The PDK used here is ASAP7 with modified .lib files: the timing, capacitance and power values were changed, while the .lef, .gds and wire RC files are unchanged. All results below are for the modified .lib, and differ from what the original PDK gives.

===== config.mk =====
export PLATFORM = asap7
export DESIGN_NAME = ac97_receiver
export DESIGN_NICKNAME = d
export VERILOG_FILES = /design/src/rtl/ac97_pkg.sv /design/src/rtl/ac97_frame_sync.sv /design/src/rtl/ac97_receiver.sv
export SDC_FILE = /design/constraint.sdc
export NUM_CORES = 1
export LEC_CHECK = 0
export BUFFER_PORTS_ARGS = -buffer_cell BUFx2_ASAP7_75t_R
export CORE_MARGIN = 1.2
export CORE_UTILIZATION = 50
export CORNER = TC
export DETAILED_ROUTE_END_ITERATION = 8
export PLACE_DENSITY_LB_ADDON = 0.2
export SLEW_MARGIN = 20
export SYNTH_ARGS = -nofsm -noshare
export SYNTH_HDL_FRONTEND = slang
export SYNTH_SLANG_ARGS = --single-unit
export TC_NLDM_LIB_FILES = /design/modified/asap7sc7p5t_AO_RVT_TT_nldm_211120.lib /design/modified/asap7sc7p5t_INVBUF_RVT_TT_nldm_220122.lib /design/modified/asap7sc7p5t_OA_RVT_TT_nldm_211120.lib /design/modified/asap7sc7p5t_SIMPLE_RVT_TT_nldm_211120.lib /design/modified/asap7sc7p5t_SEQ_RVT_TT_nldm_220123.lib

===== constraint.sdc =====
# times in ps, capacitances in fF
create_clock -name bit_clk -period 480 [get_ports bit_clk]
set_clock_uncertainty 5 [all_clocks]
set_input_delay 96 -clock bit_clk [delete_from_list [all_inputs] [get_ports bit_clk]]
set_output_delay 96 -clock bit_clk [all_outputs]
set_load 5 [all_outputs]

===== src/rtl/ac97_pkg.sv =====
// Shared AC97 frame constants, tag bit positions and receiver state encoding.
package ac97_pkg;

   localparam int AC97_FRAME_BITS  = 256;
   localparam int AC97_TAG_BITS    = 16;
   localparam int AC97_SLOT_BITS   = 20;

   localparam int AC97_SLOT1_START = 16;
   localparam int AC97_SLOT2_START = 36;
   localparam int AC97_SLOT3_START = 56;
   localparam int AC97_SLOT4_START = 76;

   localparam int AC97_TAG_READY   = 15;
   localparam int AC97_TAG_SLOT1   = 14;
   localparam int AC97_TAG_SLOT2   = 13;
   localparam int AC97_TAG_SLOT3   = 12;
   localparam int AC97_TAG_SLOT4   = 11;

   typedef logic [1:0] ac97_state_t;
   localparam ac97_state_t ST_HUNT      = 2'd0;
   localparam ac97_state_t ST_TAG       = 2'd1;
   localparam ac97_state_t ST_SLOTS     = 2'd2;
   localparam ac97_state_t ST_FRAME_END = 2'd3;

   // Frame bit index of the last bit of the slot starting at 'start'.
   function automatic logic [7:0] slot_last_bit(input int start);
      return 8'(start + AC97_SLOT_BITS - 1);
   endfunction

endpackage


===== src/rtl/ac97_frame_sync.sv =====
// SYNC edge detection, frame bit counter, lock state machine and sticky sync_error.
module ac97_frame_sync
   import ac97_pkg::*;
(
   input  logic       bit_clk,
   input  logic       reset_b,
   input  logic       sync,
   output logic [7:0] bit_idx,
   output logic       bit_vld,
   output logic       sync_error
);

   logic        sync_q;
   ac97_state_t state_q, state_d;
   logic [7:0]  bit_cnt_q, bit_cnt_d;
   logic        sync_error_q, sync_error_d;
   logic        sync_rise_s;

   assign sync_rise_s = sync & ~sync_q;

   // Next state; bit_idx/bit_vld qualify the bit sampled at the coming edge.
   always_comb begin
      state_d      = state_q;
      bit_cnt_d    = bit_cnt_q;
      sync_error_d = sync_error_q;
      bit_idx      = bit_cnt_q;
      bit_vld      = 1'b0;
      case (state_q)
         ST_HUNT: begin
            if (sync_rise_s) begin
               state_d   = ST_TAG;
               bit_cnt_d = 8'd1;
               bit_idx   = 8'd0;
               bit_vld   = 1'b1;
            end else begin
               bit_cnt_d = 8'd0;
            end
         end
         ST_TAG, ST_SLOTS: begin
            bit_vld = 1'b1;
            if (sync_rise_s) begin
               // Early SYNC: this bit restarts the frame as bit 0.
               sync_error_d = 1'b1;
               state_d      = ST_TAG;
               bit_cnt_d    = 8'd1;
               bit_idx      = 8'd0;
            end else if (bit_cnt_q == 8'(AC97_FRAME_BITS - 1)) begin
               state_d   = ST_FRAME_END;
               bit_cnt_d = 8'd0;
            end else if (bit_cnt_q == 8'(AC97_TAG_BITS - 1)) begin
               state_d   = ST_SLOTS;
               bit_cnt_d = bit_cnt_q + 8'd1;
            end else begin
               bit_cnt_d = bit_cnt_q + 8'd1;
            end
         end
         ST_FRAME_END: begin
            if (sync_rise_s) begin
               state_d   = ST_TAG;
               bit_cnt_d = 8'd1;
               bit_idx   = 8'd0;
               bit_vld   = 1'b1;
            end else begin
               sync_error_d = 1'b1;
               state_d      = ST_HUNT;
               bit_cnt_d    = 8'd0;
            end
         end
         default: begin
            state_d   = ST_HUNT;
            bit_cnt_d = 8'd0;
         end
      endcase
   end

   // State, counter and SYNC history registers.
   always_ff @(posedge bit_clk or negedge reset_b) begin
      if (!reset_b) begin
         sync_q       <= 1'b0;
         state_q      <= ST_HUNT;
         bit_cnt_q    <= 8'd0;
         sync_error_q <= 1'b0;
      end else begin
         sync_q       <= sync;
         state_q      <= state_d;
         bit_cnt_q    <= bit_cnt_d;
         sync_error_q <= sync_error_d;
      end
   end

   assign sync_error = sync_error_q;

endmodule


===== src/rtl/ac97_receiver.sv =====
// AC97 SDATA_IN deserializer: slot-0 tag decode, slot 3/4 PCM to FIFO, optional
// slot 1/2 status read-back enabled by defining AC97_RX_STATUS_EN.
module ac97_receiver
   import ac97_pkg::*;
#(
   parameter int SAMPLE_WIDTH = 20
)(
   input  logic                      bit_clk,
   input  logic                      reset_b,
   input  logic                      sync,
   input  logic                      sdata_in,
   output logic [2*SAMPLE_WIDTH-1:0] sample_fifo_din,
   output logic                      sample_fifo_wr_en,
   input  logic                      sample_fifo_full,
   output logic                      codec_ready,
   output logic [6:0]                status_addr,
   output logic [15:0]               status_data,
   output logic                      status_valid,
   output logic                      overflow,
   output logic                      sync_error
);

   localparam logic [7:0] IDX_TAG_END = 8'(AC97_TAG_BITS - 1);
   localparam logic [7:0] IDX_L_END   = slot_last_bit(AC97_SLOT3_START);
   localparam logic [7:0] IDX_R_END   = slot_last_bit(AC97_SLOT4_START);

   logic [7:0] bit_idx_s;
   logic       bit_vld_s;

   ac97_frame_sync u_frame_sync (
      .bit_clk    (bit_clk),
      .reset_b    (reset_b),
      .sync       (sync),
      .bit_idx    (bit_idx_s),
      .bit_vld    (bit_vld_s),
      .sync_error (sync_error)
   );

   // Bit history plus the bit being sampled: word_s is the 20-bit slot (or, in its
   // low 16 bits, the tag) that ends at the current bit.
   logic [AC97_SLOT_BITS-2:0]   shift_q, shift_d;
   logic [AC97_SLOT_BITS-1:0]   word_s;
   logic                        codec_ready_q, codec_ready_d;
   logic                        pcm_ok_q, pcm_ok_d;
   logic [SAMPLE_WIDTH-1:0]     left_q, left_d;
   logic [2*SAMPLE_WIDTH-1:0]   din_q, din_d;
   logic                        wr_en_q, wr_en_d;
   logic                        overflow_q, overflow_d;

   assign word_s = {shift_q, sdata_in};

   // Tag latch, left capture and the FIFO write decision at the end of slot 4.
   always_comb begin
      shift_d       = word_s[AC97_SLOT_BITS-2:0];
      codec_ready_d = codec_ready_q;
      pcm_ok_d      = pcm_ok_q;
      left_d        = left_q;
      din_d         = din_q;
      wr_en_d       = 1'b0;
      overflow_d    = overflow_q;
      if (!bit_vld_s) begin
         wr_en_d = 1'b0;
      end else if (bit_idx_s == IDX_TAG_END) begin
         codec_ready_d = word_s[AC97_TAG_READY];
         pcm_ok_d      = word_s[AC97_TAG_SLOT3] & word_s[AC97_TAG_SLOT4];
      end else if (bit_idx_s == IDX_L_END) begin
         left_d = word_s[AC97_SLOT_BITS-1 -: SAMPLE_WIDTH];
      end else if (bit_idx_s == IDX_R_END) begin
         if (!pcm_ok_q) begin
            wr_en_d = 1'b0;
         end else if (sample_fifo_full) begin
            overflow_d = 1'b1;
         end else begin
            wr_en_d = 1'b1;
            din_d   = {left_q, word_s[AC97_SLOT_BITS-1 -: SAMPLE_WIDTH]};
         end
      end else begin
         wr_en_d = 1'b0;
      end
   end

   // Capture-path registers.
   always_ff @(posedge bit_clk or negedge reset_b) begin
      if (!reset_b) begin
         shift_q       <= '0;
         codec_ready_q <= 1'b0;
         pcm_ok_q      <= 1'b0;
         left_q        <= '0;
         din_q         <= '0;
         wr_en_q       <= 1'b0;
         overflow_q    <= 1'b0;
      end else begin
         shift_q       <= shift_d;
         codec_ready_q <= codec_ready_d;
         pcm_ok_q      <= pcm_ok_d;
         left_q        <= left_d;
         din_q         <= din_d;
         wr_en_q       <= wr_en_d;
         overflow_q    <= overflow_d;
      end
   end

   assign sample_fifo_din   = din_q;
   assign sample_fifo_wr_en = wr_en_q;
   assign codec_ready       = codec_ready_q;
   assign overflow          = overflow_q;

`ifdef AC97_RX_STATUS_EN
   localparam logic [7:0] IDX_S1_END = slot_last_bit(AC97_SLOT1_START);
   localparam logic [7:0] IDX_S2_END = slot_last_bit(AC97_SLOT2_START);

   logic        stat_ok_q, stat_ok_d;
   logic [6:0]  addr_pend_q, addr_pend_d;
   logic [6:0]  status_addr_q, status_addr_d;
   logic [15:0] status_data_q, status_data_d;
   logic        status_valid_q, status_valid_d;

   // Address is held pending until slot 2 completes so both outputs move together.
   always_comb begin
      stat_ok_d      = stat_ok_q;
      addr_pend_d    = addr_pend_q;
      status_addr_d  = status_addr_q;
      status_data_d  = status_data_q;
      status_valid_d = 1'b0;
      if (!bit_vld_s) begin
         status_valid_d = 1'b0;
      end else if (bit_idx_s == IDX_TAG_END) begin
         stat_ok_d = word_s[AC97_TAG_SLOT1] & word_s[AC97_TAG_SLOT2];
      end else if (bit_idx_s == IDX_S1_END) begin
         addr_pend_d = word_s[18:12];
      end else if ((bit_idx_s == IDX_S2_END) && stat_ok_q) begin
         status_addr_d  = addr_pend_q;
         status_data_d  = word_s[19:4];
         status_valid_d = 1'b1;
      end else begin
         status_valid_d = 1'b0;
      end
   end

   // Status read-back registers.
   always_ff @(posedge bit_clk or negedge reset_b) begin
      if (!reset_b) begin
         stat_ok_q      <= 1'b0;
         addr_pend_q    <= 7'd0;
         status_addr_q  <= 7'd0;
         status_data_q  <= 16'd0;
         status_valid_q <= 1'b0;
      end else begin
         stat_ok_q      <= stat_ok_d;
         addr_pend_q    <= addr_pend_d;
         status_addr_q  <= status_addr_d;
         status_data_q  <= status_data_d;
         status_valid_q <= status_valid_d;
      end
   end

   assign status_addr  = status_addr_q;
   assign status_data  = status_data_q;
   assign status_valid = status_valid_q;
`else
   assign status_addr  = 7'd0;
   assign status_data  = 16'd0;
   assign status_valid = 1'b0;
`endif

endmodule


===== asap7_excerpts/config.mk =====
# Some lines of asap7/config.mk
# The design's config.mk overrides what is set with ?=.
export DONT_USE_CELLS          = *x1p*_ASAP7* *xp*_ASAP7*
export DONT_USE_CELLS          += SDF* ICG*
export IO_PLACER_H             ?= M4
export IO_PLACER_V             ?= M5
export MIN_ROUTING_LAYER       ?= M2
export MIN_CLK_ROUTING_LAYER   ?= M4
export MAX_ROUTING_LAYER       ?= M7

===== asap7_excerpts/tech.lef =====
# Some lines of asap7/lef/asap7_tech_1x_201209.lef
LAYER M2
  TYPE ROUTING ;
  DIRECTION HORIZONTAL ;
  WIDTH 0.018 ;
  PITCH 0.045 0.036 ;
END M2
LAYER M3
  TYPE ROUTING ;
  DIRECTION VERTICAL ;
  PITCH 0.036 ;
  WIDTH 0.018 ;
END M3
LAYER M4
  TYPE ROUTING ;
  DIRECTION HORIZONTAL ;
  PITCH 0.048 ;
  WIDTH 0.024 ;
END M4
LAYER M5
  TYPE ROUTING ;
  DIRECTION VERTICAL ;
  PITCH 0.048 ;
  WIDTH 0.024 ;
END M5
LAYER M6
  TYPE ROUTING ;
  DIRECTION HORIZONTAL ;
  PITCH 0.064 ;
  WIDTH 0.032 ;
END M6
LAYER M7
  TYPE ROUTING ;
  DIRECTION VERTICAL ;
  PITCH 0.064 ;
  WIDTH 0.032 ;
  TYPE ROUTING ;
  DIRECTION VERTICAL ;
END M7
# Some lines of asap7/lef/asap7sc7p5t_28_R_1x_220121a.lef
SITE asap7sc7p5t
  CLASS CORE ;
  SIZE 0.054 BY 0.270 ;
END asap7sc7p5t

===== asap7_excerpts/setRC.tcl =====
# Some lines of asap7/setRC.tcl
# kohm/um and fF/um, for estimates until the routed wires are extracted.
set_layer_rc -layer M2 -resistance 4.62311E-02 -capacitance 1.84542E-01
set_layer_rc -layer M3 -resistance 3.63251E-02 -capacitance 1.53955E-01
set_layer_rc -layer M4 -resistance 2.03083E-02 -capacitance 1.89434E-01
set_layer_rc -layer M5 -resistance 1.93005E-02 -capacitance 1.71593E-01
set_layer_rc -layer M6 -resistance 1.18619E-02 -capacitance 1.76146E-01
set_layer_rc -layer M7 -resistance 1.25311E-02 -capacitance 1.47030E-01
set_wire_rc -signal -resistance 3.23151E-02 -capacitance 1.73323E-01
set_wire_rc -clock -resistance 5.13971E-02 -capacitance 1.44549E-01

===== asap7_excerpts/modified/cells.lib =====
/* modified .lib (not the original values) */
/* An excerpt, not the whole library; the values are the modified ones that the flow read. Cells:
   for some kinds of gate, the type with the most total area after synthesis of run 1. Some cells of
   the worst setup path after synthesis of run 1 are included. Delay tables are given for some arcs
   of that path, cut to the rows and columns near its slews and loads. Further tables are examples,
   with their first few index points only. All files have the units and conditions of the first.
   Everything else is left out. */
/* /design/modified/asap7sc7p5t_AO_RVT_TT_nldm_211120.lib (modified) */
library (asap7sc7p5t_AO_RVT_TT_nldm_211120) {
  delay_model : table_lookup;
  capacitive_load_unit (1,ff);
  leakage_power_unit : "1pW";
  time_unit : "1ps";
  voltage_unit : "1V";
  input_threshold_pct_fall : 50;
  input_threshold_pct_rise : 50;
  nom_voltage : 0.7;
  output_threshold_pct_fall : 50;
  output_threshold_pct_rise : 50;
  slew_lower_threshold_pct_fall : 10;
  slew_lower_threshold_pct_rise : 10;
  slew_upper_threshold_pct_fall : 90;
  slew_upper_threshold_pct_rise : 90;
  lu_table_template (delay_template_7x7_x1) {
    variable_1 : input_net_transition;
    variable_2 : total_output_net_capacitance;
  }
  cell (AO21x1_ASAP7_75t_R) {
    area : 0.08748;
    leakage_power () {
      value : 171.08;
    }
    pin (Y) {
      direction : output;
      function : "(A1 * A2) + (B)";
      timing () {
        related_pin : "A1";
        timing_sense : positive_unate;
        timing_type : combinational;
        cell_rise (delay_template_7x7_x1) {
          index_1 ("5, 10");
          index_2 ("0.72, 1.44");
          values ( \
            "24.233, 28.9894", \
            "25.8432, 30.5973" \
          );
        }
      }
    }
    pin (A1) {
      direction : input;
      capacitance : 0.756194;
    }
    pin (A2) {
      direction : input;
      capacitance : 0.775227;
    }
    pin (B) {
      direction : input;
      capacitance : 0.776202;
    }
  }
}
/* /design/modified/asap7sc7p5t_INVBUF_RVT_TT_nldm_220122.lib (modified) */
library (asap7sc7p5t_INVBUF_RVT_TT_nldm_211120) {
  lu_table_template (delay_template_7x7_x1) {
    variable_1 : input_net_transition;
    variable_2 : total_output_net_capacitance;
  }
  cell (BUFx2_ASAP7_75t_R) {
    area : 0.0729;
    leakage_power () {
      value : 201.91;
    }
    pin (Y) {
      direction : output;
      function : "A";
    }
    pin (A) {
      direction : input;
      capacitance : 0.737305;
    }
  }
  cell (BUFx6f_ASAP7_75t_R) {
    area : 0.1458;
    pin (Y) {
      direction : output;
      function : "A";
      timing () {
        related_pin : "A";
        timing_sense : positive_unate;
        timing_type : combinational;
        cell_fall (delay_template_7x7_x1) {
          index_1 ("20, 40, 80");
          index_2 ("2.88, 5.76, 11.52");
          values ( \
            "21.2604, 23.4789, 27.2467", \
            "27.2737, 29.6023, 33.501", \
            "35.5785, 38.1133, 42.1747" \
          );
        }
      }
    }
    pin (A) {
      direction : input;
      capacitance : 1.65996;
    }
  }
  cell (INVx1_ASAP7_75t_R) {
    area : 0.04374;
    leakage_power () {
      value : 86.97;
    }
    pin (Y) {
      direction : output;
      function : "!A";
      timing () {
        related_pin : "A";
        timing_sense : negative_unate;
        timing_type : combinational;
        cell_rise (delay_template_7x7_x1) {
          index_1 ("5, 10, 20");
          index_2 ("0.72, 1.44");
          values ( \
            "5.38758, 7.67618", \
            "6.7855, 9.0604", \
            "9.0427, 11.9095" \
          );
        }
      }
    }
    pin (A) {
      direction : input;
      capacitance : 0.805906;
    }
  }
}
/* /design/modified/asap7sc7p5t_OA_RVT_TT_nldm_211120.lib (modified) */
library (asap7sc7p5t_OA_RVT_TT_nldm_211120) {
  lu_table_template (delay_template_7x7_x1) {
    variable_1 : input_net_transition;
    variable_2 : total_output_net_capacitance;
  }
  power_lut_template (power_template_7x7_x1) {
    variable_1 : input_transition_time;
    variable_2 : total_output_net_capacitance;
  }
  cell (OA21x2_ASAP7_75t_R) {
    area : 0.10206;
    leakage_power () {
      value : 220.499;
    }
    pin (Y) {
      direction : output;
      function : "(A1 * B) + (A2 * B)";
      timing () {
        related_pin : "A1";
        timing_sense : positive_unate;
        timing_type : combinational;
        cell_rise (delay_template_7x7_x1) {
          index_1 ("5, 10");
          index_2 ("1.44, 2.88, 5.76");
          values ( \
            "16.6176, 19.523, 24.5659", \
            "17.8158, 20.7193, 25.7559" \
          );
        }
      }
      internal_power () {
        related_pin : "B";
        when : "(!A1 * A2)";
        rise_power (power_template_7x7_x1) {
          index_1 ("5, 10, 20");
          index_2 ("1.44, 2.88");
          values ( \
            "0.101263, 0.106156", \
            "0.0991041, 0.10385", \
            "0.0966644, 0.0988616" \
          );
        }
      }
    }
    pin (A1) {
      direction : input;
      capacitance : 0.538043;
    }
    pin (A2) {
      direction : input;
      capacitance : 0.567344;
    }
    pin (B) {
      direction : input;
      capacitance : 0.555474;
    }
  }
}
/* /design/modified/asap7sc7p5t_SIMPLE_RVT_TT_nldm_211120.lib (modified) */
library (asap7sc7p5t_SIMPLE_RVT_TT_nldm_211120) {
  lu_table_template (delay_template_7x7_x1) {
    variable_1 : input_net_transition;
    variable_2 : total_output_net_capacitance;
  }
  power_lut_template (power_template_7x7_x1) {
    variable_1 : input_transition_time;
    variable_2 : total_output_net_capacitance;
  }
  cell (AND3x1_ASAP7_75t_R) {
    area : 0.08748;
    leakage_power () {
      value : 175.322;
    }
    pin (Y) {
      direction : output;
      function : "(A * B * C)";
    }
    pin (A) {
      direction : input;
      capacitance : 0.560267;
    }
    pin (B) {
      direction : input;
      capacitance : 0.525364;
    }
    pin (C) {
      direction : input;
      capacitance : 0.524675;
    }
  }
  cell (AND3x2_ASAP7_75t_R) {
    area : 0.10206;
    pin (Y) {
      direction : output;
      function : "(A * B * C)";
      timing () {
        related_pin : "C";
        timing_sense : positive_unate;
        timing_type : combinational;
        cell_rise (delay_template_7x7_x1) {
          index_1 ("20, 40");
          index_2 ("1.44, 2.88");
          values ( \
            "39.0353, 44.3129", \
            "43.0101, 48.3479" \
          );
        }
      }
    }
    pin (A) {
      direction : input;
      capacitance : 0.560935;
    }
    pin (B) {
      direction : input;
      capacitance : 0.523265;
    }
    pin (C) {
      direction : input;
      capacitance : 0.554908;
    }
  }
  cell (NAND2x1_ASAP7_75t_R) {
    area : 0.08748;
    leakage_power () {
      value : 113.132;
    }
    pin (Y) {
      direction : output;
      function : "(!A) + (!B)";
      timing () {
        related_pin : "B";
        timing_sense : negative_unate;
        timing_type : combinational;
        cell_rise (delay_template_7x7_x1) {
          index_1 ("20, 40");
          index_2 ("0.72, 1.44");
          values ( \
            "18.8979, 23.8275", \
            "25.2418, 31.9675" \
          );
        }
      }
    }
    pin (A) {
      direction : input;
      capacitance : 1.0892;
    }
    pin (B) {
      direction : input;
      capacitance : 1.08936;
    }
  }
  cell (NOR3x2_ASAP7_75t_R) {
    area : 0.2916;
    leakage_power () {
      value : 286.679;
    }
    pin (Y) {
      direction : output;
      function : "(!A * !B * !C)";
      timing () {
        related_pin : "A";
        timing_sense : negative_unate;
        timing_type : combinational;
        cell_rise (delay_template_7x7_x1) {
          index_1 ("5, 10, 20");
          index_2 ("1.44, 2.88");
          values ( \
            "9.01802, 11.9148", \
            "10.3056, 13.187", \
            "12.7421, 16.0532" \
          );
        }
      }
    }
    pin (A) {
      direction : input;
      capacitance : 2.47645;
    }
    pin (B) {
      direction : input;
      capacitance : 2.42185;
    }
    pin (C) {
      direction : input;
      capacitance : 2.23412;
    }
  }
  cell (OR3x1_ASAP7_75t_R) {
    area : 0.08748;
    pin (Y) {
      direction : output;
      function : "(A) + (B) + (C)";
      timing () {
        related_pin : "C";
        timing_sense : positive_unate;
        timing_type : combinational;
        cell_fall (delay_template_7x7_x1) {
          index_1 ("10, 20");
          index_2 ("1.44, 2.88, 5.76");
          values ( \
            "33.6509, 39.7796, 50.35", \
            "35.7969, 41.9003, 52.5052" \
          );
        }
      }
    }
    pin (A) {
      direction : input;
      capacitance : 0.65066;
    }
    pin (B) {
      direction : input;
      capacitance : 0.608368;
    }
    pin (C) {
      direction : input;
      capacitance : 0.608683;
    }
  }
  cell (OR4x1_ASAP7_75t_R) {
    area : 0.10206;
    leakage_power () {
      value : 87.9386;
    }
    pin (Y) {
      direction : output;
      function : "(A) + (B) + (C) + (D)";
      internal_power () {
        related_pin : "D";
        rise_power (power_template_7x7_x1) {
          index_1 ("5, 10, 20");
          index_2 ("0.72, 1.44, 2.88");
          values ( \
            "0.0711844, 0.0741132, 0.076664", \
            "0.0689091, 0.071698, 0.0743752", \
            "0.0659709, 0.0679982, 0.0704347" \
          );
        }
      }
    }
    pin (A) {
      direction : input;
      capacitance : 0.655793;
    }
    pin (B) {
      direction : input;
      capacitance : 0.60704;
    }
    pin (C) {
      direction : input;
      capacitance : 0.602555;
    }
    pin (D) {
      direction : input;
      capacitance : 0.623955;
    }
  }
  cell (TIEHIx1_ASAP7_75t_R) {
    area : 0.04374;
    leakage_power () {
      value : 1.15742;
    }
    pin (H) {
      direction : output;
      function : "1";
    }
  }
  cell (XOR2x2_ASAP7_75t_R) {
    area : 0.16038;
    leakage_power () {
      value : 241.688;
    }
    pin (Y) {
      direction : output;
      function : "(A * !B) + (!A * B)";
      timing () {
        related_pin : "A";
        timing_sense : positive_unate;
        timing_type : combinational;
        when : "!B";
        cell_rise (delay_template_7x7_x1) {
          index_1 ("5, 10");
          index_2 ("1.44, 2.88");
          values ( \
            "20.3816, 23.8383", \
            "21.449, 24.9032" \
          );
        }
      }
    }
    pin (A) {
      direction : input;
      capacitance : 1.12342;
    }
    pin (B) {
      direction : input;
      capacitance : 1.18588;
    }
  }
}
/* /design/modified/asap7sc7p5t_SEQ_RVT_TT_nldm_220123.lib (modified) */
library (asap7sc7p5t_SEQ_RVT_TT_nldm_220123) {
  lu_table_template (delay_template_7x7) {
    variable_1 : input_net_transition;
    variable_2 : total_output_net_capacitance;
  }
  power_lut_template (passive_power_template_7x1) {
    variable_1 : input_transition_time;
  }
  cell (DFFASRHQNx1_ASAP7_75t_R) {
    area : 0.37908;
    leakage_power () {
      value : 395.32;
    }
    pin (QN) {
      direction : output;
      function : "IQN";
      timing () {
        related_pin : "CLK";
        timing_sense : non_unate;
        timing_type : rising_edge;
        cell_fall (delay_template_7x7) {
          index_1 ("5, 10, 20");
          index_2 ("2.88, 5.76");
          values ( \
            "100.824, 120.968", \
            "103.418, 123.562", \
            "108.459, 128.607" \
          );
        }
      }
    }
    pin (CLK) {
      direction : input;
      capacitance : 0.64343;
      internal_power () {
        when : "(!D * !RESETN * !SETN * !QN)";
        rise_power (passive_power_template_7x1) {
          index_1 ("5, 10, 20");
          values ( \
            "0.264344, 0.261467, 0.256636" \
          );
        }
      }
    }
    pin (D) {
      direction : input;
      capacitance : 0.780734;
    }
    pin (RESETN) {
      direction : input;
      capacitance : 1.02831;
    }
    pin (SETN) {
      direction : input;
      capacitance : 1.50044;
    }
    ff (IQN,IQNN) {
      clear : "!SETN";
      clocked_on : "CLK";
      next_state : "!D";
      preset : "!RESETN";
    }
  }
}

(results with the modified .lib)
Use of the excerpt's cells after synthesis of run 1.
Instances and area: DFFASRHQNx1 (count 95, area of all instances 36.013 um2); OA21x2 (count 61, area of all instances 6.226 um2); OR4x1 (count 44, area of all instances 4.491 um2); INVx1 (count 89, area of all instances 3.893 um2); BUFx2 (count 39, area of all instances 2.843 um2); AO21x1 (count 23, area of all instances 2.012 um2); NAND2x1 (count 8, area of all instances 0.700 um2); XOR2x2 (count 3, area of all instances 0.481 um2); AND3x1 (count 5, area of all instances 0.437 um2); OR3x1 (count 4, area of all instances 0.350 um2); NOR3x2 (count 1, area of all instances 0.292 um2); BUFx6f (count 1, area of all instances 0.146 um2); AND3x2 (count 1, area of all instances 0.102 um2); TIEHIx1 (count 1, area of all instances 0.044 um2); other types (12) (count 28, area of all instances 2.843 um2); total (count 403, area of all instances 60.872 um2).

Slew, load and delay along the worst setup path after synthesis of run 1. Ideal clock, no wire load.

Path type: register to register. Launch clock arrival: 0.0 ps.

Arcs: DFFASRHQNx1 (arc CLK to QN, edges rise to fall, input slew 0.0 ps, fanout 7, load 5.44 fF, arc delay 116.1 ps, arrival at the output 116.1 ps); OR5x1 (arc E to Y, edges fall to fall, input slew 81.6 ps, fanout 2, load 2.28 fF, arc delay 67.5 ps, arrival at the output 183.7 ps); BUFx6f (arc A to Y, edges fall to fall, input slew 29.3 ps, fanout 10, load 9.29 fF, arc delay 28.7 ps, arrival at the output 212.4 ps); OR3x1 (arc C to Y, edges fall to fall, input slew 15.7 ps, fanout 2, load 1.65 fF, arc delay 35.8 ps, arrival at the output 248.1 ps); NAND2x1 (arc B to Y, edges fall to rise, input slew 20.3 ps, fanout 1, load 0.55 fF, arc delay 17.9 ps, arrival at the output 266.0 ps); AND3x2 (arc C to Y, edges rise to rise, input slew 33.9 ps, fanout 1, load 0.78 fF, arc delay 39.4 ps, arrival at the output 305.3 ps).

Data arrival time: 305.3 ps. Data required time: 439.2 ps. Setup slack: 133.9 ps.

(results with the modified .lib)
==> flow_metrics.env, run 1 <==
export IMPL_r2r_start="u_frame_sync.state_q[0]"
export IMPL_critical_path_arrival_ps=428
export IMPL_end_kind="register"
export IMPL_core_um2=118
export IMPL_nFillCells=627
export IMPL_dr_first_iter_drc_count=104
export IMPL_path_delay_family="flip-flops"
export IMPL_cts_num_sinks=95
export IMPL_crit_type="register to register"
export IMPL_postRouteAntennaNets=0
export IMPL_die_width_um=13.4
export IMPL_synth_cells=403
export IMPL_hold_buffers=0
export IMPL_cts_setup_buffers=0
export IMPL_ys_warn_count=1
export IMPL_cts_repair_resized=0
export IMPL_ff_latch_area_um2=36.0
export IMPL_clk_latency_ps=71
export IMPL_syn_avg_cell_area_um2=0.151
export IMPL_multi_input_area_um2=17.2
export IMPL_area_growth_pct=16.0
export IMPL_powerDensity_nw_per_um2=6090
export IMPL_gp_congestion=0.537
export IMPL_min_path_type="input pin to register"
export IMPL_maxCapViolCount=0
export IMPL_setup_viol=0
export IMPL_crit_start="u_frame_sync.state_q[0]"
export IMPL_period_share=0.804
export IMPL_critPathMaxFanout=20
export IMPL_maxSlewViolCount=0
export IMPL_via_per_inst=6.09
export IMPL_cts_buffers=9
export IMPL_num_nets_final=543
export IMPL_grt_overflow_total=0
export IMPL_crit_path_max_incr_delay_ps=135
export IMPL_clk_pin_slew_ps=33
export IMPL_n_antenna_cell=0
export IMPL_synth_seq_cells=95
export IMPL_synth_distinct_cells=26
export IMPL_synth_area_leader_cell="DFFASRHQNx1"
export IMPL_slew_headroom=0.379
export IMPL_fin_crit_ps=386
export IMPL_cts_root_buf="BUFx4"
export IMPL_cp_required_ps=522
export IMPL_status="finished clean"
export IMPL_ys_seq_area_frac=0.592
export IMPL_setup_tns_ps=0
export IMPL_grt_total_usage=0.0727
export IMPL_cts_tree="built"
export IMPL_drive_gt1_frac=0.263
export IMPL_ir_worst_vdd_v=0.00276
export IMPL_grt_max_degree=55
export IMPL_synth_area_um2=60.9
export IMPL_dr_pass1_iters=3
export IMPL_tightest_slew_ps=199
export IMPL_hold_ws_ps=9.61
export IMPL_synth_top_cells_by_area="DFFASRHQNx1 (59%), OA21x2 (10%), OR4x1 (7.4%)"
export IMPL_fmax_ghz=2.59
export IMPL_worst_path_buf_inv=0
export IMPL_rsz0062_at_grt="no"
export IMPL_post_drt_wl_per_cell_um=1.69
export IMPL_yosysTopAreaCellShare=0.592
export IMPL_htreeDepth=3
export IMPL_min_from="sync"
export IMPL_dp_cells=607
export IMPL_cp_slowest_cell="DFFASRHQNx1"
export IMPL_initial_core_util=0.514
export IMPL_clockBufferDepth=2
export IMPL_hold_violations=0
export IMPL_drt_total_wl_um=1050
export IMPL_p_leak_nw=60.7
export IMPL_drc=0
export IMPL_crit_chain="XOR2x2, AND4x1, NAND2x1, OA21x2"
export IMPL_rows=40
export IMPL_dp_hpwl_um=723
export IMPL_finalNonFillerCells=623
export IMPL_vias=3795
export IMPL_dieArea_um2=180
export IMPL_power_total_mw=0.430
export IMPL_cp_start_kind="register"
export IMPL_port_buffers=48
export IMPL_grt_pass1_vias=3509
export IMPL_dieHeight_um=13.4
export IMPL_grt_pass1_wl_um=1720
export IMPL_num_io_pins=73
[kinds of logic after synthesis]
kind of cell | Yosys count | synth area share
AOI/OAI and AO/OA | 90 | 0.147
xor gates and xnor gates | 5 | 0.0134
buffers and inverters | 137 | 0.125
DFF | 95 | 0.592
other | 2 | 0.00144
and+or+nand+nor | 74 | 0.122
[area by class of cell]
cell class              instances  area share
clock buffers                  13      0.0219
flip-flops and latches         95       0.510
well taps                      80      0.0330
inverters                      89      0.0551
multi-input cells             169       0.243
clock inverters                 3     0.00372
tie cells                     119      0.0737
repair buffers                 55      0.0592
[Yosys cell counts]
cell type	count
DFFASRHQNx1	95
INVx1	89
OA21x2	61
OR4x1	44
BUFx2	39
AO21x1	23
BUFx3	8
NAND2x1	8
AND3x1	5
AND2x2	4
OAI21x1	4
OR3x1	4
NOR2x1	3
XOR2x2	3
OR5x1	2
AND3x2	1
AND4x1	1
AND5x1	1
AOI21x1	1
BUFx6f	1
NOR3x2	1
OA211x2	1
TIEHIx1	1
TIELOx1	1
XNOR2x1	1
XNOR2x2	1
[cells in the final DEF, fill, tap and decap left out, types with 2 or more instances in the layout]
cell type and count:
BUFx2 48, OA21x2 61, DFFASRHQNx1 95, NOR2x1 3
OR5x1 2, TIELOx1 24, NAND2x1 8, AND3x1 5
OR3x1 4, INVx3 2, BUFx3 7, BUFx4 9
AO21x1 23, OR4x1 44, AND2x2 4, OAI21x1 4
TIEHIx1 95, INVx1 89, BUFx4f 2, XOR2x2 3
[final timing paths]
check	slack, ps	cells after the start	to
max	94	4	left_q[5]
min	10	1	u_frame_sync.sync_q
max reg2reg	94	4	left_q[5]
min reg2reg	62	1	shift_q[9]
max in group asynchronous	320	2	u_frame_sync.bit_cnt_q[5]
min in group asynchronous	18	1	sample_fifo_din[35]
[state kept, by name, summed over array words and instances, names as in the netlist]
name / cells
shift_q: 19
pcm_ok_q: 1
u_frame_sync.bit_cnt_q: 8
u_frame_sync.state_q: 2
u_frame_sync.sync_q: 1
sample_fifo_din: 40
left_q: 20
overflow: 1
u_frame_sync.sync_error: 1
sample_fifo_wr_en: 1
codec_ready: 1
[through the flow]
step / worst slack (ps) / utilization / cell area [um^2]
floorplan: 134 / - / 66.0
global placement: 104 / 0.581 / 68.8
detailed placement: 101 / 0.581 / 68.8
CTS: 97.4 / 0.597 / 70.6
global route: 85.9 / 0.597 / 70.6
finish: 93.9 / 0.597 / 70.6
[worst reg2reg max path, stage by stage, from the launching register on]
cell	delay (ps)
DFFASRHQNx1	135
XOR2x2	46
AND4x1	34
NAND2x1	98
OA21x2	44
[routing by layer]
metal | routed length, um | GRT usage | share of wire
M6 | 0 | 0 | 0
M3 | 450 | 0.123 | 0.43
M4 | 127 | 0.0277 | 0.12
M7 | 0 | 0 | 0
M5 | 34 | 0.0262 | 0.032
M2 | 438 | 0.186 | 0.42
[report_power, final]
group	switching [mW]	internal, mW
Combinational	0.0745	0.0252
Clock	0.101	0.0356
Sequential	0.0163	0.177
Total	0.192	0.238
Power figures use the tool's default switching activity.
==> inputs of run 2 (changes only) <==
==> constraint.sdc (replaced) <==
# times in ps, capacitances in fF
create_clock -name bit_clk -period 365 [get_ports bit_clk]
set_clock_uncertainty 5 [all_clocks]
set_input_delay 73 -clock bit_clk [delete_from_list [all_inputs] [get_ports bit_clk]]
set_output_delay 73 -clock bit_clk [all_outputs]
set_load 5 [all_outputs]
(results with the modified .lib)
==> flow_metrics.env, run 2 (synthesis results as in run 1) <==
export IMPL_num_io_pins=73
export IMPL_path_delay_family="flip-flops"
export IMPL_final_cell_mix="DFFASRHQNx1 (95), TIEHIx1 (95), INVx1 (89)"
export IMPL_dr_pass1_iters=3
export IMPL_largest_reg_flops=40
export IMPL_dp_hpwl_um=757
export IMPL_cts_num_sinks=95
export IMPL_maxSlewViolCount=0
export IMPL_clockPowerShare=0.329
export IMPL_critPathMaxFanout=20
export IMPL_powerDensity_nw_per_um2=8100
export IMPL_fmax_ghz=2.81
export IMPL_drt_total_wl_um=1070
export IMPL_hold_violations=0
export IMPL_cts_buffers=9
export IMPL_fin_crit_ps=355
export IMPL_cts_tree="built"
export IMPL_num_nets_final=560
export IMPL_grt_pass1_wl_um=1740
export IMPL_seq_power_share=0.423
export IMPL_grt_max_degree=58
export IMPL_via_per_inst=6.14
export IMPL_tightest_slew_ps=132
export IMPL_die_width_um=13.4
export IMPL_maxCapViolCount=0
export IMPL_initial_core_util=0.514
export IMPL_regToRegSetupSlack_ps=10
export IMPL_rr_worst_depth=5
export IMPL_n_antenna_cell=0
export IMPL_p_int_mw=0.326
export IMPL_rsz0062_at_grt="no"
export IMPL_end_kind="register"
export IMPL_m3_usage=0.129
export IMPL_crit_path_max_incr_delay_ps=125
export IMPL_period_share=0.974
export IMPL_min_path_type="input pin to asynchronous set/reset pin"
export IMPL_port_buffers=48
export IMPL_r2r_start="u_frame_sync.state_q[0]"
export IMPL_setup_viol=0
export IMPL_dp_cells=618
export IMPL_combinationalPowerShare=0.248
export IMPL_grt_total_usage=0.0746
export IMPL_postRouteAntennaNets=0
export IMPL_grt_overflow_total=0
export IMPL_worst_path_buf_inv=1
export IMPL_rows=40
export IMPL_finalNonFillerCells=640
export IMPL_cp_required_ps=409
export IMPL_crit_type="register to register"
export IMPL_clockBufferDepth=2
export IMPL_cp_slowest_cell="DFFASRHQNx1"
export IMPL_cts_root_buf="BUFx4"
export IMPL_clk_latency_ps=73
export IMPL_p_leak_nw=65.4
export IMPL_htreeDepth=3
export IMPL_slew_headroom=0.588
export IMPL_netSwitchingFraction=0.445
export IMPL_vias=3928
export IMPL_status="finished clean"
export IMPL_dr_first_iter_drc_count=177
export IMPL_reg2reg_to="left_q[5]"
export IMPL_use_m4=0.0255
export IMPL_area_growth_pct=19.4
export IMPL_clk_pin_slew_ps=36
export IMPL_dieArea_um2=180
export IMPL_setup_tns_ps=0
export IMPL_use_m2=0.191
export IMPL_cts_setup_buffers=0
export IMPL_dieHeight_um=13.4
export IMPL_cp_start_kind="register"
export IMPL_core_um2=118
export IMPL_top_usage_layer="M2"
export IMPL_post_drt_wl_per_cell_um=1.67
export IMPL_drc=0
export IMPL_ir_worst_vdd_v=0.00452
export IMPL_critical_path_arrival_ps=400
export IMPL_final_core_util=0.614
export IMPL_p_switching_mw=0.262
export IMPL_grt_pass1_vias=3489
export IMPL_drive_gt1_frac=0.286
export IMPL_crit_chain="XOR2x2, AND4x1, BUFx6f, AO21x1, OA21x2"
export IMPL_gp_congestion=0.548
## run 2: layout make-up
type / count / area [um^2]
Fill cell: 638 / 45.7
Sequential cell: 95 / 36.0
Multi-Input combinational cell: 169 / 17.2
Timing Repair Buffer: 72 / 5.82
Tie cell: 119 / 5.21
Inverter: 89 / 3.89
Tap cell: 80 / 2.33
Clock buffer: 12 / 1.65
Clock inverter: 4 / 0.569
## run 2: stage by stage
step	setup slack [ps]	area [um^2]	hold slack [ps]	total power, mW
finish	9.51	72.7	11.0	0.589
global route	2.34	72.7	7.26	0.609
CTS	12.7	72.5	0.281	0.589
detailed placement	18.0	70.0	59.3	0.401
global placement	20.7	70.0	58.9	0.399
floorplan	18.9	66.0	36.3	0.371
## run 2: worst max-delay path by stage
stage                                         start                         to  slack [ps]  depth (start not counted)
after floorplan           u_frame_sync.bit_cnt_q[0]  u_frame_sync.bit_cnt_q[7]          19                          5
after global placement      u_frame_sync.state_q[0]                   overflow          21                          5
after detailed placement    u_frame_sync.state_q[0]                   overflow          18                          5
after CTS                   u_frame_sync.state_q[0]                  left_q[3]          13                          5
after global routing        u_frame_sync.state_q[0]                  left_q[4]           2                          5
final                       u_frame_sync.state_q[0]                  left_q[5]          10                          5
## run 2: worst min-delay path, cell delays in order
cell and delay (ps):
BUFx2 14, BUFx3 19, BUFx10 37
## run 2: timing repair
| action | CTS | global route |
|---|---|---|
| endpoints found under the hold margin | 13 | 2 |
| hold buffers | 4 | 2 |
| resized for setup | 0 | 0 |
## run 2: power by group through the flow
stage / combinational (mW) / clock, mW / sequential (mW)
3_3_place_gp: 0.143 / 0 / 0.256
3_5_place_dp: 0.144 / 0 / 0.256
2_1_floorplan: 0.111 / 0 / 0.260
4_1_cts: 0.145 / 0.195 / 0.249
5_1_grt: 0.153 / 0.205 / 0.250
6_report: 0.146 / 0.194 / 0.249
## run 2: per-layer routing
layer  vias up  wire length [um]
M1        1456                 -
M2        2145               419
M3         286               474
M4          41               140
M5           0                33
M6           0                 0
M7           -                 0
==> inputs of run 3 (changes only) <==
--- a/config.mk
+++ b/config.mk
@@ -5,11 +5,11 @@
 export SDC_FILE = /design/constraint.sdc
 export NUM_CORES = 1
 export LEC_CHECK = 0
-export BUFFER_PORTS_ARGS = -buffer_cell BUFx2_ASAP7_75t_R
 export CORE_MARGIN = 1.2
 export CORE_UTILIZATION = 50
 export CORNER = TC
 export DETAILED_ROUTE_END_ITERATION = 8
+export DONT_BUFFER_PORTS = 1
 export PLACE_DENSITY_LB_ADDON = 0.2
 export SLEW_MARGIN = 20
 export SYNTH_ARGS = -nofsm -noshare
(results with the modified .lib)
==> flow_metrics.env, run 3 (synthesis results as in run 1) <==
export IMPL_grt_pass1_vias=3314
export IMPL_clockPowerShare=0.338
export IMPL_place_area_um2=66.0
export IMPL_gp_congestion=0.544
export IMPL_port_buffers=0
export IMPL_final_core_util=0.583
export IMPL_combinationalPowerShare=0.236
export IMPL_drc=0
export IMPL_end_kind="register"
export IMPL_hold_ws_ps=1.03
export IMPL_cts_root_buf="BUFx4"
export IMPL_grt_max_degree=96
export IMPL_grt_overflow_total=0
export IMPL_p_switching_mw=0.249
export IMPL_fin_area_um2=69.0
export IMPL_drive_gt1_frac=0.216
export IMPL_initial_core_util=0.514
export IMPL_slew_headroom=0.198
export IMPL_grt_pass1_wl_um=1670
export IMPL_n_antenna_cell=0
export IMPL_vias=3701
export IMPL_cp_required_ps=410
export IMPL_tightest_slew_ps=257
export IMPL_clockBufferDepth=2
export IMPL_period_share=0.964
export IMPL_min_path_type="input pin to asynchronous set/reset pin"
export IMPL_cp_start_kind="register"
export IMPL_critical_path_arrival_ps=396
export IMPL_fin_crit_ps=352
export IMPL_maxSlewViolCount=0
export IMPL_rsz0062_at_grt="no"
export IMPL_seq_power_share=0.426
export IMPL_setup_viol=0
export IMPL_wl_m4_um=136
export IMPL_drt_total_wl_um=1040
export IMPL_powerDensity_nw_per_um2=8440
export IMPL_dp_hpwl_um=722
export IMPL_status="finished clean"
export IMPL_crit_type="register to register"
export IMPL_dr_first_iter_drc_count=127
export IMPL_core_um2=118
export IMPL_die_width_um=13.4
export IMPL_area_growth_pct=13.3
export IMPL_wl_m3_um=442
export IMPL_m2_length_um=428
export IMPL_clk_pin_slew_ps=33
export IMPL_cts_setup_buffers=0
export IMPL_rows=40
export IMPL_dieArea_um2=180
export IMPL_ir_worst_vdd_v=0.00412
export IMPL_netSwitchingFraction=0.427
export IMPL_dieHeight_um=13.4
export IMPL_post_drt_wl_per_cell_um=1.76
export IMPL_hold_violations=0
export IMPL_clk_latency_ps=71
export IMPL_via_per_inst=6.27
export IMPL_htreeDepth=3
export IMPL_hold_buffers=7
export IMPL_nFillCells=625
export IMPL_critPathMaxFanout=22
export IMPL_cts_buffers=9
export IMPL_postRouteAntennaNets=0
export IMPL_largest_reg_flops=40
export IMPL_maxCapViolCount=0
export IMPL_dr_pass1_iters=4
export IMPL_cts_num_sinks=95
export IMPL_num_nets_final=510
export IMPL_grt_total_usage=0.0712
export IMPL_setup_tns_ps=0
export IMPL_cts_tree="built"
export IMPL_fmax_ghz=2.84
export IMPL_final_cell_mix="DFFASRHQNx1 (95), TIEHIx1 (95), INVx1 (89)"
export IMPL_num_io_pins=73
export IMPL_p_int_mw=0.334
export IMPL_p_leak_nw=59.3
==> run 3: metal layers <==
metal  global-route usage  vias to the layer above  part of all wire
M2                  0.179                     2067              0.41
M3                  0.123                      236              0.43
M6                      0                        0                 0
M4                 0.0332                       41              0.13
M7                      0                        -                 0
M5                 0.0210                        0             0.029
M1                      -                     1357                 -
==> run 3: final cells by class <==
cell class	count	area, um^2	area share
flip-flops and latches	95	36.0	0.522
well taps	80	2.33	0.0338
multi-input cells	169	17.2	0.249
repair buffers	22	2.08	0.0302
clock buffers	15	2.17	0.0315
inverters	89	3.89	0.0564
tie cells	119	5.21	0.0754
clock inverters	1	0.102	0.00148
==> run 3: final timing paths <==
| path | from | end | slack, ps | cells past startpoint |
|---|---|---|---|---|
| max | u_frame_sync.bit_cnt_q[2] | sample_fifo_din[19] | 13 | 5 |
| min | reset_b | sample_fifo_din[31] | 1 | 2 |
| max reg2reg | u_frame_sync.bit_cnt_q[2] | sample_fifo_din[19] | 13 | 5 |
| min reg2reg | shift_q[7] | shift_q[8] | 63 | 1 |
| max in group asynchronous | reset_b | shift_q[11] | 262 | 2 |
| min in group bit_clk | sample_fifo_full | overflow | 6 | 1 |
==> run 3: power by group through the flow <==
| stage | Sequential (mW) | Combinational, mW | Clock, mW |
|---|---|---|---|
| after CTS | 0.248 | 0.137 | 0.199 |
| after global placement | 0.255 | 0.127 | 0 |
| after global routing | 0.249 | 0.144 | 0.208 |
| after detailed placement | 0.255 | 0.128 | 0 |
| after floorplan | 0.260 | 0.111 | 0 |
| final | 0.248 | 0.137 | 0.197 |
==> run 3: critical path, cell delays in order, from the launching register on <==
cell and delay, ps:
DFFASRHQNx1 123, OR5x1 75, BUFx6f 37, NOR3x2 18, BUFx3 35, OA21x2 25
==> run 3: through the flow <==
step | instances | power (mW) | worst slack, ps
CTS | 589 | 0.584 | 16.3
detailed placement | 566 | 0.383 | 24.1
global placement | 566 | 0.381 | 28.7
floorplan | 520 | 0.371 | 18.9
finish | 590 | 0.582 | 13.3
global route | 590 | 0.601 | 7.61
